**config.mk**
```make
export PLATFORM = ihp-sg13g2
export DESIGN_NAME = enc_line_trigger
export DESIGN_NICKNAME = d
export VERILOG_FILES = /design/src/rtl/enc_pkg.sv /design/src/rtl/enc_filter.sv /design/src/rtl/enc_line_trigger.sv
export SDC_FILE = /design/constraint.sdc
export NUM_CORES = 1
export LEC_CHECK = 0
export BUFFER_PORTS_ARGS = -buffer_cell sg13g2_buf_2
export CORE_MARGIN = 22
export CORE_UTILIZATION = 65
export CTS_CLUSTER_SIZE = 6
export DETAILED_ROUTE_END_ITERATION = 8
export PLACE_DENSITY_LB_ADDON = 0.25
export SYNTH_ARGS = -nofsm -noshare
export SYNTH_HDL_FRONTEND = slang
export SYNTH_HIERARCHICAL = 1
export SYNTH_SLANG_ARGS = --single-unit
```
**constraint.sdc**
```tcl
create_clock -name CLK -period 6.8 [get_ports CLK]
set_clock_uncertainty 0.2 [all_clocks]
set_input_delay 1.36 -clock CLK [delete_from_list [all_inputs] [get_ports CLK]]
set_output_delay 1.36 -clock CLK [all_outputs]
set_load 0.1 [all_outputs]
```
**src/rtl/enc_pkg.sv**
```systemverilog
// Shared types and quadrature decode helpers for the encoder line trigger.
package enc_pkg;

   typedef enum logic [1:0] {STEP_NONE, STEP_FWD, STEP_REV, STEP_ERR} step_t;

   // Forward Gray sequence as {A,B}: A leads B.
   localparam logic [1:0] AB_S0 = 2'b00;
   localparam logic [1:0] AB_S1 = 2'b10;
   localparam logic [1:0] AB_S2 = 2'b11;
   localparam logic [1:0] AB_S3 = 2'b01;

   function automatic logic [1:0] fwd_next(input logic [1:0] ab);
      logic [1:0] w_nxt;
      case (ab)
         AB_S0:   w_nxt = AB_S1;
         AB_S1:   w_nxt = AB_S2;
         AB_S2:   w_nxt = AB_S3;
         default: w_nxt = AB_S0;
      endcase
      return w_nxt;
   endfunction

   function automatic step_t decode_step(input logic [1:0] prev_ab,
                                         input logic [1:0] new_ab,
                                         input logic       x4);
      logic [1:0] w_diff;
      step_t      w_step;
      w_diff = prev_ab ^ new_ab;
      w_step = STEP_NONE;
      if (w_diff == 2'b11) begin
         w_step = STEP_ERR;
      end else if (w_diff != 2'b00) begin
         if (x4) begin
            w_step = (new_ab == fwd_next(prev_ab)) ? STEP_FWD : STEP_REV;
         end else if (!prev_ab[1] && new_ab[1]) begin
            w_step = new_ab[0] ? STEP_REV : STEP_FWD;
         end
      end
      return w_step;
   endfunction

endpackage

```
**src/rtl/enc_filter.sv**
```systemverilog
// Two-flop synchroniser plus stability filter; o_valid rises once the first
// trusted filtered value is available and stays set until reset.
module enc_filter #(
   parameter int FILT_LEN = 4
) (
   input  logic CLK,
   input  logic RST_N,
   input  logic i_raw,
   output logic o_filt,
   output logic o_valid
);

   localparam logic [3:0] FILT_M1 = 4'(FILT_LEN - 1);

   logic       r_sync1;
   logic       r_sync2;
   logic       r_last;
   logic       r_filt;
   logic       r_valid;
   logic [3:0] r_cnt;
   logic [2:0] r_warm;

   // r_warm keeps the reset-zeroed pipeline from being mistaken for a real level.
   always_ff @(posedge CLK or negedge RST_N) begin
      if (!RST_N) begin
         r_sync1 <= 1'b0;
         r_sync2 <= 1'b0;
         r_last  <= 1'b0;
         r_filt  <= 1'b0;
         r_valid <= 1'b0;
         r_cnt   <= '0;
         r_warm  <= '0;
      end else begin
         r_sync1 <= i_raw;
         r_sync2 <= r_sync1;
         r_last  <= r_sync2;
         r_warm  <= {r_warm[1:0], 1'b1};
         if (!r_warm[2] || (r_sync2 != r_last)) begin
            r_cnt <= '0;
         end else if (r_cnt != FILT_M1) begin
            r_cnt <= r_cnt + 4'd1;
         end
         if (r_warm[2] && (r_cnt == FILT_M1)) begin
            r_filt  <= r_last;
            r_valid <= 1'b1;
         end
      end
   end

   assign o_filt  = r_filt;
   assign o_valid = r_valid;

endmodule

```
**src/rtl/enc_line_trigger.sv**
```systemverilog
// Quadrature position counter that emits a line-start pulse every CFG_DIV
// counts in the scan direction, absorbing backlash before re-arming.
module enc_line_trigger
   import enc_pkg::*;
#(
   parameter int FILT_LEN = 4,
   parameter int POS_W    = 32,
   parameter int DIV_W    = 16
) (
   input  logic             CLK,
   input  logic             RST_N,
   input  logic             ENC_A,
   input  logic             ENC_B,
   input  logic             ENC_Z,
   input  logic             CFG_X4,
   input  logic             CFG_DIR,
   input  logic             CFG_ZCLR,
   input  logic [DIV_W-1:0] CFG_DIV,
   input  logic             CLR,
   input  logic             LINE_BUSY,
   output logic             LINE_TRIG,
   output logic [POS_W-1:0] POS,
   output logic             DIR,
   output logic             ERR_SEQ,
   output logic             OVERRUN,
   output logic [DIV_W-1:0] MISSED
);

   localparam logic [POS_W-1:0] POS_ONE = POS_W'(1);
   localparam logic [DIV_W-1:0] DIV_ONE = DIV_W'(1);

   logic [2:0] w_raw;
   logic [2:0] w_filt;
   logic [2:0] w_valid;

   assign w_raw = {ENC_A, ENC_B, ENC_Z};

   for (genvar gi = 0; gi < 3; gi++) begin : g_filt
      enc_filter #(.FILT_LEN(FILT_LEN)) u_filt (
         .CLK    (CLK),
         .RST_N  (RST_N),
         .i_raw  (w_raw[gi]),
         .o_filt (w_filt[gi]),
         .o_valid(w_valid[gi])
      );
   end

   logic [1:0]       r_ab_prev;
   logic             r_ab_valid;
   logic             r_z_prev;
   logic             r_z_valid;
   logic [POS_W-1:0] r_pos;
   logic             r_dir;
   logic             r_err;
   logic             r_ovr;
   logic [DIV_W-1:0] r_missed;
   logic [DIV_W-1:0] r_div_cnt;
   logic [DIV_W-1:0] r_debt;
   logic             r_trig;

   step_t            w_step;
   logic             w_counted;
   logic             w_with;
   logic             w_z_rise;
   logic [DIV_W:0]   w_div_inc;
   logic             w_fire;

   always_comb begin
      w_step    = r_ab_valid ? decode_step(r_ab_prev, w_filt[2:1], CFG_X4) : STEP_NONE;
      w_counted = (w_step == STEP_FWD) || (w_step == STEP_REV);
      w_with    = ((w_step == STEP_FWD) && !CFG_DIR) || ((w_step == STEP_REV) && CFG_DIR);
      w_z_rise  = r_z_valid && w_filt[0] && !r_z_prev;
      w_div_inc = {1'b0, r_div_cnt} + {1'b0, DIV_ONE};
      // Greater-or-equal so a lowered divider fires on the next qualifying step.
      w_fire    = w_with && (r_debt == '0) && (CFG_DIV != '0) &&
                  (w_div_inc >= {1'b0, CFG_DIV});
   end

   always_ff @(posedge CLK or negedge RST_N) begin
      if (!RST_N) begin
         r_ab_prev  <= '0;
         r_ab_valid <= 1'b0;
         r_z_prev   <= 1'b0;
         r_z_valid  <= 1'b0;
         r_pos      <= '0;
         r_dir      <= 1'b0;
         r_err      <= 1'b0;
         r_ovr      <= 1'b0;
         r_missed   <= '0;
         r_div_cnt  <= '0;
         r_debt     <= '0;
         r_trig     <= 1'b0;
      end else begin
         r_trig    <= 1'b0;
         r_z_valid <= w_valid[0];
         r_z_prev  <= w_filt[0];
         if (&w_valid[2:1]) begin
            r_ab_valid <= 1'b1;
            r_ab_prev  <= w_filt[2:1];
         end
         if (CLR) begin
            r_pos     <= '0;
            r_div_cnt <= '0;
            r_debt    <= '0;
            r_err     <= 1'b0;
            r_ovr     <= 1'b0;
            r_missed  <= '0;
         end else begin
            if (w_step == STEP_ERR) begin
               r_err <= 1'b1;
            end
            if (CFG_ZCLR && w_z_rise) begin
               r_pos <= '0;
            end else if (w_step == STEP_FWD) begin
               r_pos <= r_pos + POS_ONE;
            end else if (w_step == STEP_REV) begin
               r_pos <= r_pos - POS_ONE;
            end
            if (w_counted) begin
               r_dir <= (w_step == STEP_REV);
               if (w_with) begin
                  if (r_debt != '0) begin
                     r_debt <= r_debt - DIV_ONE;
                  end else if (CFG_DIV != '0) begin
                     r_div_cnt <= w_fire ? '0 : w_div_inc[DIV_W-1:0];
                  end
               end else if (r_debt != '1) begin
                  r_debt <= r_debt + DIV_ONE;
               end
            end
            if (w_fire) begin
               if (LINE_BUSY) begin
                  r_ovr <= 1'b1;
                  if (r_missed != '1) begin
                     r_missed <= r_missed + DIV_ONE;
                  end
               end else begin
                  r_trig <= 1'b1;
               end
            end
         end
      end
   end

   assign LINE_TRIG = r_trig;
   assign POS       = r_pos;
   assign DIR       = r_dir;
   assign ERR_SEQ   = r_err;
   assign OVERRUN   = r_ovr;
   assign MISSED    = r_missed;

endmodule

```
# After elaboration in Yosys (flattened, before gate mapping)
# Cells that the tools add are included.
op_classes:
  n_addsub: 9
  n_mul: 0
  div: 0
  order_cmp: 1
  eq_ne: 20
  n_shift: 0
  mux: 44
  n_bitwise: 2
  n_reduce_logical: 46
ops:
  columns: ["cell", "count"]
  rows:
  - ["2-to-1 mux 16 bit", 15]
  - ["2-to-1 mux 32 bit", 4]
  - ["adder 16 x 1 -> 16 bit, second input constant", 2]
  - ["adder 32 x 1 -> 32 bit, second input constant", 1]
  - ["inequality test 16 bit, second input constant", 2]
  - ["nonzero test 16 bit", 2]
  - ["subtractor 32 x 1 -> 32 bit, second input constant", 1]
  - ["2-to-1 mux 4 bit", 6]
  - ["nonzero test 2 bit", 11]
  - ["2-to-1 mux 2 bit", 10]
  - ["adder 16 x 1 -> 17 bit, second input constant", 1]
  - [">= comparator 17 x 16 -> 1 bit", 1]
  - ["logical NOT 16 bit", 1]
  - ["subtractor 16 x 1 -> 16 bit, second input constant", 1]
  - ["adder 4 x 1 -> 4 bit, second input constant", 3]
  - ["equality test 4 x 2 -> 1 bit, second input constant", 3]
  - ["logical AND 1 bit", 12]
  - ["inequality test 4 x 2 -> 1 bit, second input constant", 3]
  - ["equality test 2 bit, second input constant", 5]
  - ["2-to-1 mux 1 bit", 8]
  - ["logical NOT 1 bit", 6]
  - ["one-hot mux 2 bit (3 select lines)", 1]
  - ["AND reduction 2 bit", 3]
  - ["AND reduction 3 bit", 2]
  - ["12 further kinds", 18]
word_totals:
  regBits: 125
  latchBits: 0
  ramBits: 0
  mem_bits_ro: 0
  output_inout_bits: 52
  n_memories: 0

# Logic depth before layout (Yosys ltp)
# Gate-level depths: netlist (run 1).
depth:
  word_depth: 23
  ltp_mapped: 15
  mapped_depth_nobuf: 10

# Modules after synthesis
# The synthesis (run 1) kept the hierarchy.
modules_own_cells:
  columns: ["mod", "n_inst", "cells_each", "area_each_um2", "seq_area_each_um2"]
  rows:
  - ["enc_line_trigger", 1, 858, 11834.5, 4360.0]
  - ["enc_filter at g_filt[1].u_filt ...", 2, 32, 782.0, 587.9]
  - ["enc_filter at g_filt[0].u_filt", 1, 29, 774.7, 587.9]

# Least setup slack after synthesis (run 1)
# Ideal clock, no wire load.
synth_timing:
  path_kind: "input -> register"
  start: "in CFG_DIV[0]"
  end: "reg r_missed[9], in the netlist MISSED[9]"
  arrival_time_ps: 2787
  t_required_ps: 6474
  path_slack_ps: 3687
  cell_stages: 12
  cell_sequence: "nand2b_1 a221oi_1 a22oi_1 a21o_1 nor4_1 a221oi_1 a221oi_1 o21ai_1 buf_4 buf_8 or3_1 a21oi_2"
synth_via:
  elab_chain_len: 5
  word_cells_on_any_way: 6
  classes_between: "order compare (1); reduce/logical (5)"
synth_lines:
  columns: ["item", "line_no", "text"]
  rows:
  - ["from (decl)", "enc_line_trigger.sv:18", "input logic [DIV_W-1:0] CFG_DIV,"]
  - ["parallel branches: the longest is 2 deep, another holds >= comparator 17 x 16 -> 1 bit", null, null]
  - ["logical AND 1 bit (*)", "enc_line_trigger.sv:75", "w_fire = w_with && (r_debt == '0) && (CFG_DIV != '0) &&"]
  - ["nonzero test 2 bit (no source line) (*)", null, null]
  - ["AND reduction 3 bit (no source line) (*)", null, null]
  - ["to (signal assigned)", "enc_line_trigger.sv:135", "r_missed <= r_missed + DIV_ONE;"]
  - ["to (decl)", "enc_line_trigger.sv:56", "logic [DIV_W-1:0] r_missed;"]
# Every way passes the cells marked *.
# A chain may end at the register's enable or synchronous reset.

# Worst setup path after layout (run 1)
layout_timing:
  start: "in CFG_DIV[0]"
  end: "reg r_missed[4], in the netlist MISSED[4]"
# Same word-level chain as after synthesis.

==> impl_metrics.tcl, run 1 <==
set metrics [dict create \
    fill_cells 881 \
    ff2ff_path_depth 14 \
    tritoncts "done" \
    port_buffers 77 \
    gp_congestion 0.517 \
    synth_most_common_cell "dfrbpq_1" \
    synthCells 951 \
    path_cells "buf_2, nand2b_1, a221oi_1, a22oi_1, a21o_1, nor4_1, a221oi_1, a221oi_1, o21ai_1, buf_1, buf_1, buf_1, or3_1, a21oi_1" \
    die_area_um2 36700 \
    rows 38 \
    dp.final_hpwl_um 19600 \
    synth-simple-area-share_pct 29.6 \
    slew_viol_final 0 \
    seq_area_um2 6120 \
    synth_compound_gate_area_share_pct 13.2 \
    layout-drive-gt1-share_pct 13.5 \
    critPathSlowestCell "a221oi_1" \
    finalSetupViolCount 0 \
    htree_levels 5 \
    cts.path.max_buffers 3 \
    drv_cap 0 \
    crit_path_max_incr_delay_ps 310 \
    ys_top_cells_by_area "dfrbpq_1, nor2_1, o21ai_1" \
    drv_fanout 1 \
    relSlewSlack_pct 85.8 \
    p_total_mw 2.72 \
    arrival_ps 3520 \
    die_y_um 192 \
    synth-seq-area-share_pct 43.2 \
    synth_comb_area_leader "simple AND/OR/NAND/NOR gates" \
    worstSetupPathType "input pin to register" \
    finalSetupTns_ps 0 \
    track_usage_pct 10.2 \
    cp.required_ps 6830 \
    endpoint_kind "register" \
    critPathBufInv 4 \
    violations "fanout limit" \
    start_util_pct 67.0 \
    ys_types 38 \
    area_delta_synth_final_pct 14.7 \
    hold_buffers 8 \
    drc 0 \
    placed_cell_area_um2 14600 \
    dr_total_vias 7342 \
    clockRootBuffer "buf_8" \
    postCtsSetupBuffers 0 \
    yosys-mux-area-fraction_pct 1.54 \
    post_cts_resized 0 \
    antennaDiodeCount 0 \
    cellPowerDensity_nw_per_um2 167 \
    whs_path_depth 0 \
    reg2reg_slack_ps 3650 \
    syn_nets 977 \
    status "finished with violations" \
    synth_warnings 6 \
    hp-start "g_filt[0].u_filt/o_valid" \
    clk_pin_slew_ps 20 \
    fmax_ghz 0.286 \
    drt_first_pass_iters 5 \
    io_pins 78 \
    well_tap_count 0 \
    hold_end "r_z_valid" \
    rr_startpoint "r_div_cnt[1]" \
    antenna_found_initial 0 \
    drt_wl_total_um 27900 \
    yosysTopAreaCellShare_pct 43.2 \
    layout.nets 1097 \
    clkSinkCount 125 \
    critPathLaunchType "input pin" \
    cellLeakagePower_nw 423 \
    grt_pass1_wl_um 44600 \
    finalHoldViolations 0 \
    regToRegEndpoint "MISSED[4]" \
    die_w_um 192 \
    synth_top_cell_by_area "dfrbpq_1" \
    path_max_fanout 8 \
    vias_per_cell 6.85 \
    first_global_vias 6969 \
    crit_family "compound AO/OA/AOI/OAI gates" \
    synthTopCellsByCount "dfrbpq_1, nor2_1, o21ai_1" \
    drt_iter0_drc 569 \
    avgSynthCellArea_um2 14.9 \
    finalCritPeriodShare_pct 51.4 \
    postLayoutCellArea_um2 16300 \
    cts_buffers 49 \
    drtAntennaViolNets 0 \
    synth_area_um2 14200 \
    ys.flop_type "dfrbpq_1" \
    grt_max_degree 17 \
    ir_worst_vdd_mv 3.34 \
    worst_pin_slew_ps 356 \
    grt_overflow 0 \
    rsz0062_at_grt "false" \
    wl_per_cell_um 26.0 \
    synth_xor_area_share_pct 5.53 \
    multi_input_area_um2 7060 \
    clk_latency_ps 360 \
    ys_ff_latch 125 \
    min_period_ps 3490 \
    core_um2 21200 \
    hold_class "register to register" \
]
routing by layer:
layer   wire, µm  global-route usage [%]  vias up
Metal1         -                       -     3636
Metal2     14400                    26.6     3405
Metal3     11900                    15.2      288
Metal4      1570                   0.171       13
Metal5        34                       0        -
registers in the layout (all words and copies together), names as in the netlist, 2 cells and up:
| name | count |
|---|---|
| g_filt.u_filt/o_valid | 3 |
| g_filt.u_filt/r_warm | 9 |
| MISSED | 16 |
| POS | 32 |
| g_filt.u_filt/r_sync2 | 3 |
| g_filt.u_filt/r_cnt | 12 |
| g_filt.u_filt/r_sync1 | 3 |
| g_filt.u_filt/o_filt | 3 |
| r_div_cnt | 16 |
| g_filt.u_filt/r_last | 3 |
| r_ab_prev | 2 |
| r_debt | 16 |
cells by family after synthesis:
kind of cell	Yosys count
other cells	3
flops	125
simple gates	446
xor+xnor	54
compound gates	188
buf+inv	123
mux	12
per-stage QoR:
step                utilization (%)  setup WS, ps  hold WS (ps)  std cells
floorplan                         -          3690         -16.4        951
detailed placement             69.0          3040         -15.8       1012
global placement               69.0          3170         -15.9       1012
finish                         76.8          3310          6.69       1072
global route                   76.8          3140          9.27       1072
CTS                            76.8          3400          7.69       1072
how the worst max path moves through the flow:
stage,from,to,slack (ps),cells after the start
finish,CFG_DIV[0],MISSED[4],3310,14
global route,CFG_DIV[0],MISSED[4],3140,14
CTS,CFG_DIV[0],MISSED[4],3400,14
detailed placement,CFG_DIV[0],MISSED[4],3040,14
global placement,CFG_DIV[0],MISSED[5],3170,14
floorplan,CFG_DIV[0],MISSED[9],3690,12
area by class of cell:
cell class,instances,share of cell area (%)
tie cells,3,0.134
clock buffers,49,9.25
clock inverters,3,0.100
repair buffers,154,8.18
inverters,38,1.27
multi-input cells,700,43.4
flip-flops and latches,125,37.7
placed cells by master (no fill, tap or decap):
cell / count
a21o_1: 14
a21oi_1: 63
a21oi_2: 6
a221oi_1: 7
a22oi_1: 22
and2_1: 23
and2_2: 1
and3_1: 18
and3_2: 1
and4_1: 19
buf_1: 69
buf_16: 16
buf_2: 77
buf_8: 33
dfrbpq_1: 125
dlygate4sd3_1: 8
inv_1: 41
mux2_1: 12
nand2_1: 62
nand2_2: 2
nand2b_1: 15
nand3_1: 41
nand3b_1: 5
nand4_1: 22
nor2_1: 101
nor2_2: 3
nor2b_1: 16
nor3_1: 47
nor3_2: 2
nor4_1: 24
nor4_2: 1
o21ai_1: 76
or2_1: 10
or2_2: 3
or3_1: 23
or4_1: 7
tiehi: 3
xnor2_1: 25
xor2_1: 29
power breakdown:
group / switching, mW / internal [mW]
Combinational: 0.404 / 0.193
Sequential: 0.0516 / 1.09
Clock: 0.282 / 0.697
Total: 0.738 / 1.98
worst reg2reg max path: cells and delay by family (launching register included):
family | cells | stage delay, ps
AO/OA/AOI/OAI | 6 | 990
buffers and inverters | 4 | 640
flip-flops | 1 | 240
AND/OR/NAND/NOR | 4 | 950
Note: power is estimated with default switching activity, not from simulation.
==> run 2, diff against run 1 <==
--- a/config.mk
+++ b/config.mk
@@ -7,7 +7,7 @@
 export LEC_CHECK = 0
 export BUFFER_PORTS_ARGS = -buffer_cell sg13g2_buf_2
 export CORE_MARGIN = 22
-export CORE_UTILIZATION = 65
+export CORE_UTILIZATION = 61
 export CTS_CLUSTER_SIZE = 6
 export DETAILED_ROUTE_END_ITERATION = 8
 export PLACE_DENSITY_LB_ADDON = 0.25
==> constraint.sdc (replaced) <==
create_clock -name CLK -period 3.5 [get_ports CLK]
set_clock_uncertainty 0.2 [all_clocks]
set_input_delay 0.7 -clock CLK [delete_from_list [all_inputs] [get_ports CLK]]
set_output_delay 0.7 -clock CLK [all_outputs]
set_load 0.1 [all_outputs]
==> run 2 against run 1 <==
The flow finishes with violations (hold timing, fanout limit). Setup slack got worse by 2600 ps. Sequential power rose by 95%. Die area rose by 5.0%. Global-route usage fell by 0.92 points. Clock power rose by 92%. Cell count rose by 0.28%.
==> impl_metrics.tcl, run 2 (synthesized netlist as in run 1, its figures left out) <==
set metrics [dict create \
    gp_congestion 0.525 \
    well_tap_count 0 \
    worstSetupPathType "register to register" \
    dp.final_hpwl_um 19200 \
    antenna_found_initial 0 \
    drtAntennaViolNets 0 \
    layout_common_cells "dfrbpq_1, nor2_1, buf_2" \
    p_total_mw 5.27 \
    layout.nets 1100 \
    clockRootBuffer "buf_8" \
    clk_pin_slew_ps 20 \
    die_w_um 196 \
    critPathLaunchType "register" \
    path_max_fanout 8 \
    finalSetupViolCount 0 \
    metal2_length_um 14200 \
    relSlewSlack_pct 85.6 \
    layout-drive-gt1-share_pct 13.7 \
    first_global_vias 6931 \
    placed_cell_area_um2 14600 \
    die_y_um 196 \
    ir_worst_vdd_mv 5.21 \
    die_area_um2 38600 \
    whs_path_depth 0 \
    area_delta_synth_final_pct 14.9 \
    worst_pin_slew_ps 362 \
    post_cts_resized 0 \
    antennaDiodeCount 0 \
    drv_cap 0 \
    finalNonFillerCells 1075 \
    wl_metal4_um 826 \
    clkSinkCount 125 \
    rsz0062_at_grt "false" \
    postLayoutCellArea_um2 16300 \
    finalHoldViolations 1 \
    cts.path.max_buffers 3 \
    route.metal3.wl_um 11600 \
    cellPowerDensity_nw_per_um2 324 \
    fin_ws_ps 708 \
    fill_cells 1079 \
    place_ws_ps 538 \
    endpoint_kind "register" \
    clk_latency_ps 360 \
    drc 0 \
    hold_class "register to register" \
    grt_pass1_wl_um 43200 \
    finalCritPeriodShare_pct 79.8 \
    tritoncts "done" \
    track_usage_pct 9.24 \
    grt_overflow 0 \
    drt_first_pass_iters 5 \
    cp.required_ps 3540 \
    arrival_ps 2830 \
    largest_reg_flops 32 \
    wl_per_cell_um 24.7 \
    final_common_cell "dfrbpq_1" \
    cellLeakagePower_nw 526 \
    cts_buffers 49 \
    start_util_pct 61.6 \
    grt_max_degree 17 \
    slew_viol_final 0 \
    drt_wl_total_um 26600 \
    postCtsSetupBuffers 0 \
    rows 40 \
    drv_fanout 1 \
    dr_total_vias 7066 \
    io_pins 78 \
    violations "hold timing, fanout limit" \
    min_period_ps 2790 \
    core_um2 23000 \
    vias_per_cell 6.57 \
    htree_levels 5 \
    dp_cells 1015 \
    finalSetupTns_ps 0 \
    fmax_ghz 0.358 \
    hold_buffers 8 \
    whs_ps -5.44 \
    ff2ff_path_depth 13 \
    port_buffers 77 \
    utilization_pct 70.8 \
    drt_iter0_drc 576 \
    status "finished with violations" \
]
-- run 2: worst max-delay path, cell delays in order (launching register included) --
cell and delay [ps]:
dfrbpq_1 220, buf_1 160, and4_1 240, buf_1 200
a21oi_1 100, or2_1 130, nand2b_1 100, nor4_1 170
a221oi_1 130, a221oi_1 280, o21ai_1 280, buf_1 210
or3_1 180, a21oi_1 80
-- run 2: worst paths after layout --
kind,start,endpoint,slack (ps)
setup / recovery,r_div_cnt[1],MISSED[1],710
hold / removal,g_filt[2].u_filt/r_warm[1],g_filt[2].u_filt/r_warm[2],-5
setup reg to reg,r_div_cnt[1],MISSED[1],710
hold reg to reg,g_filt[2].u_filt/r_warm[1],g_filt[2].u_filt/r_warm[2],-5
max in group asynchronous,RST_N,r_debt[1],1930
min in group asynchronous,RST_N,MISSED[4],370
-- run 2: layer usage --
layer	vias to the layer above	GRT usage [%]	share of wire, %
Metal3	184	14.6	44
Metal5	-	0	0.083
Metal1	3656	-	-
Metal4	6	0.161	3.1
Metal2	3220	23.2	53
-- run 2: area by class of cell --
| class | count | area, µm² | share of cell area [%] |
|---|---|---|---|
| inverter | 38 | 207 | 1.27 |
| multi-input combinational | 700 | 7060 | 43.3 |
| clock inverter | 3 | 16.3 | 0.100 |
| tie | 3 | 21.8 | 0.134 |
| timing repair buffer | 157 | 1360 | 8.32 |
| clock buffer | 49 | 1500 | 9.24 |
| sequential | 125 | 6120 | 37.6 |
-- run 2: report_power, final --
group          internal (mW)  total, mW  switching [mW]
combinational          0.378       1.17           0.791
sequential              2.11       2.22           0.105
clock                   1.35       1.88           0.530
total                   3.85       5.27            1.43
==> run 3, diff against run 2 <==
--- a/config.mk
+++ b/config.mk
@@ -5,9 +5,10 @@
 export SDC_FILE = /design/constraint.sdc
 export NUM_CORES = 1
 export LEC_CHECK = 0
+export ABC_AREA = 1
 export BUFFER_PORTS_ARGS = -buffer_cell sg13g2_buf_2
 export CORE_MARGIN = 22
-export CORE_UTILIZATION = 61
+export CORE_UTILIZATION = 60
 export CTS_CLUSTER_SIZE = 6
 export DETAILED_ROUTE_END_ITERATION = 8
 export PLACE_DENSITY_LB_ADDON = 0.25
==> constraint.sdc (replaced) <==
create_clock -name CLK -period 2.76 [get_ports CLK]
set_clock_uncertainty 0.2 [all_clocks]
set_input_delay 0.552 -clock CLK [delete_from_list [all_inputs] [get_ports CLK]]
set_output_delay 0.552 -clock CLK [all_outputs]
set_load 0.1 [all_outputs]
==> run 3 against run 2 <==
The run ends with fanout limit, setup timing unresolved. Sequential share of layout area fell by 3.1 points. Critical path depth rose by 25. Register-to-register slack got worse by 870 ps. Synthesized area fell by 3.8%. Core utilization rose by 9.4 points. Clock-buffer cell count did not move. Combinational power rose to 3.1 times the previous value. Global-route usage rose by 0.49 points. Routed wire length rose by 16%. Clock power rose by 28%. Maximum frequency fell by 4.4%. First-iteration DRC count rose by 33%. Critical endpoint is now MISSED[14]. Highest routed layer unchanged.
==> impl_metrics.tcl, run 3 <==
set metrics [dict create \
    die_y_um 195 \
    port_buffers 77 \
    area_delta_synth_final_pct 30.2 \
    finalCritPeriodShare_pct 106 \
    syn_nets 1004 \
    dp.final_hpwl_um 20000 \
    largest_reg_flops 32 \
    violations "fanout limit, setup timing" \
    well_tap_count 0 \
    grt_overflow 0 \
    drv_fanout 1 \
    core_um2 22100 \
    clkSinkCount 125 \
    rows 39 \
    clockRootBuffer "buf_8" \
    synth-simple-area-share_pct 24.7 \
    gp_congestion 0.538 \
    arrival_ps 2970 \
    fin_ws_ps -159 \
    yosys-mux-area-fraction_pct 0 \
    synth_warnings 6 \
    finalHoldViolations 0 \
    synth_xor_area_share_pct 8.09 \
    drt_wl_total_um 30800 \
    antennaDiodeCount 0 \
    layout.nets 1349 \
    endpoint_kind "register" \
    ir_worst_vdd_mv 10.0 \
    antenna_found_initial 0 \
    cellLeakagePower_nw 425 \
    drtAntennaViolNets 0 \
    vias_per_cell 5.96 \
    whs_path_depth 0 \
    ys_ff_latch 125 \
    finalSetupViolCount 19 \
    cp.required_ps 2810 \
    yosysTopAreaCellShare_pct 44.9 \
    grt_max_degree 17 \
    hold_end "g_filt[0].u_filt/r_warm[2]" \
    synth_area_um2 13600 \
    path_max_fanout 3 \
    drt_first_pass_iters 5 \
    avgSynthCellArea_um2 13.9 \
    synth_most_common_cell "o21ai_1" \
    regToRegEndpoint "MISSED[14]" \
    status "finished with violations" \
    grt_pass1_wl_um 44300 \
    ys_types 34 \
    clk_latency_ps 370 \
    drv_cap 0 \
    synth_comb_area_leader "simple AND/OR/NAND/NOR gates" \
    p_total_mw 9.09 \
    first_global_vias 6982 \
    cellPowerDensity_nw_per_um2 512 \
    ys_top_cells_by_area "dfrbpq_1, o21ai_1, xnor2_1" \
    io_pins 78 \
    layout_common_cells "buf_1, o21ai_1, inv_1" \
    relSlewSlack_pct 89.6 \
    rsz0062_at_grt "true" \
    hp-start "g_filt[0].u_filt/r_warm[1]" \
    ff2ff_path_depth 38 \
    fmax_ghz 0.343 \
    cts_buffers 49 \
    finalNonFillerCells 1324 \
    final_common_cell "buf_1" \
    die_area_um2 37900 \
    synthTopCellsByCount "o21ai_1, inv_1, nand2_1" \
    synth-seq-area-share_pct 44.9 \
    min_period_ps 2920 \
    hold_class "register to register" \
    reg2reg_slack_ps -160 \
    layout-drive-gt1-share_pct 19.8 \
    htree_levels 5 \
    cts.path.max_buffers 3 \
    crit_path_max_incr_delay_ps 180 \
    synth_top_cell_by_area "dfrbpq_1" \
    drt_iter0_drc 767 \
    worst_pin_slew_ps 260 \
    synthCells 978 \
    start_util_pct 61.5 \
    wl_per_cell_um 23.3 \
    crit_top_cell "nor2_2" \
    tritoncts "done" \
    slew_viol_final 0 \
    ys.flop_type "dfrbpq_1" \
    rr_startpoint "r_div_cnt[1]" \
    drc 0 \
    critPathLaunchType "register" \
    die_w_um 195 \
    dr_total_vias 7887 \
    clk_pin_slew_ps 20 \
    synth_compound_gate_area_share_pct 14.1 \
    fill_cells 864 \
    track_usage_pct 9.73 \
    worstSetupPathType "register to register" \
    dp_cells 1204 \
    critPathSlowestCell "dfrbpq_1" \
]
## run 3: what timing repair did
action | CTS | global route
pin swaps | 4 | 22
setup endpoints to repair | 13 | 58
resized for setup | 4 | 57
hold buffers | 7 | 0
gates cloned | 0 | 0
endpoints found under the hold margin | 7 | 0
setup buffers | 20 | 43
## run 3: how the worst max path moves through the flow
stage / end / from / cells after the start
floorplan: r_debt[15] / CFG_X4 / 28
global placement: r_debt[9] / CFG_X4 / 26
detailed placement: POS[30] / CFG_X4 / 35
CTS: MISSED[2] / r_div_cnt[0] / 36
global route: MISSED[14] / r_div_cnt[1] / 38
finish: MISSED[14] / r_div_cnt[1] / 38
## run 3: cell type report
| type | instances | area (µm²) | share of cell area [%] |
|---|---|---|---|
| Tie cell | 3 | 21.8 | 0.123 |
| Inverter | 147 | 853 | 4.80 |
| Sequential cell | 125 | 6130 | 34.5 |
| Multi-Input combinational cell | 679 | 6540 | 36.8 |
| Timing Repair Buffer | 318 | 2690 | 15.1 |
| Clock inverter | 3 | 16.3 | 0.0920 |
| Clock buffer | 49 | 1500 | 8.47 |
## run 3: metrics by stage
| stage | setup slack, ps | TNS, ps | hold WS [ps] | instance area [µm²] | utilization (%) |
|---|---|---|---|---|---|
| 6_report | -159 | -1920 | 8.11 | 17800 | 80.2 |
| 5_1_grt | -365 | -8950 | 10.4 | 17800 | 80.2 |
| 4_1_cts | -12.7 | -16.8 | 4.45 | 17300 | 77.9 |
| 3_5_place_dp | -110 | -1100 | -15.8 | 15500 | 69.8 |
| 3_3_place_gp | -19.7 | -57.6 | -16.0 | 15500 | 69.8 |
| 2_1_floorplan | 3.64 | 0 | -16.4 | 13600 | - |
## run 3: metal layers
metal	vias up	global-route usage, %	routed length (µm)
Metal3	374	12.8	11600
Metal4	2	0.151	2370
Metal5	-	0	15
Metal1	3939	-	-
Metal2	3572	27.7	16800
## run 3: power by group
part	internal, mW	switching (mW)	total [mW]
clock network	1.72	0.696	2.41
registers	2.88	0.200	3.08
logic	1.28	2.31	3.59
## run 3: kinds of logic (layout without fill, tap and decap cells)
kind of cell           after synthesis  after routing
AO/OA/AOI/OAI                      206            206
XOR/XNOR                            76             76
buffers and inverters              171            517
flip-flops                         125            125
other                                3              3
AND/OR/NAND/NOR                    397            397
## run 3: worst max-delay path: cells and delay by family, from the launching register on
kind,cells,cell delay [ps]
and+or+nand+nor,20,1350
AOI/OAI and AO/OA,3,220
DFF,1,180
xor gates and xnor gates,1,90
buffers and inverters,14,760
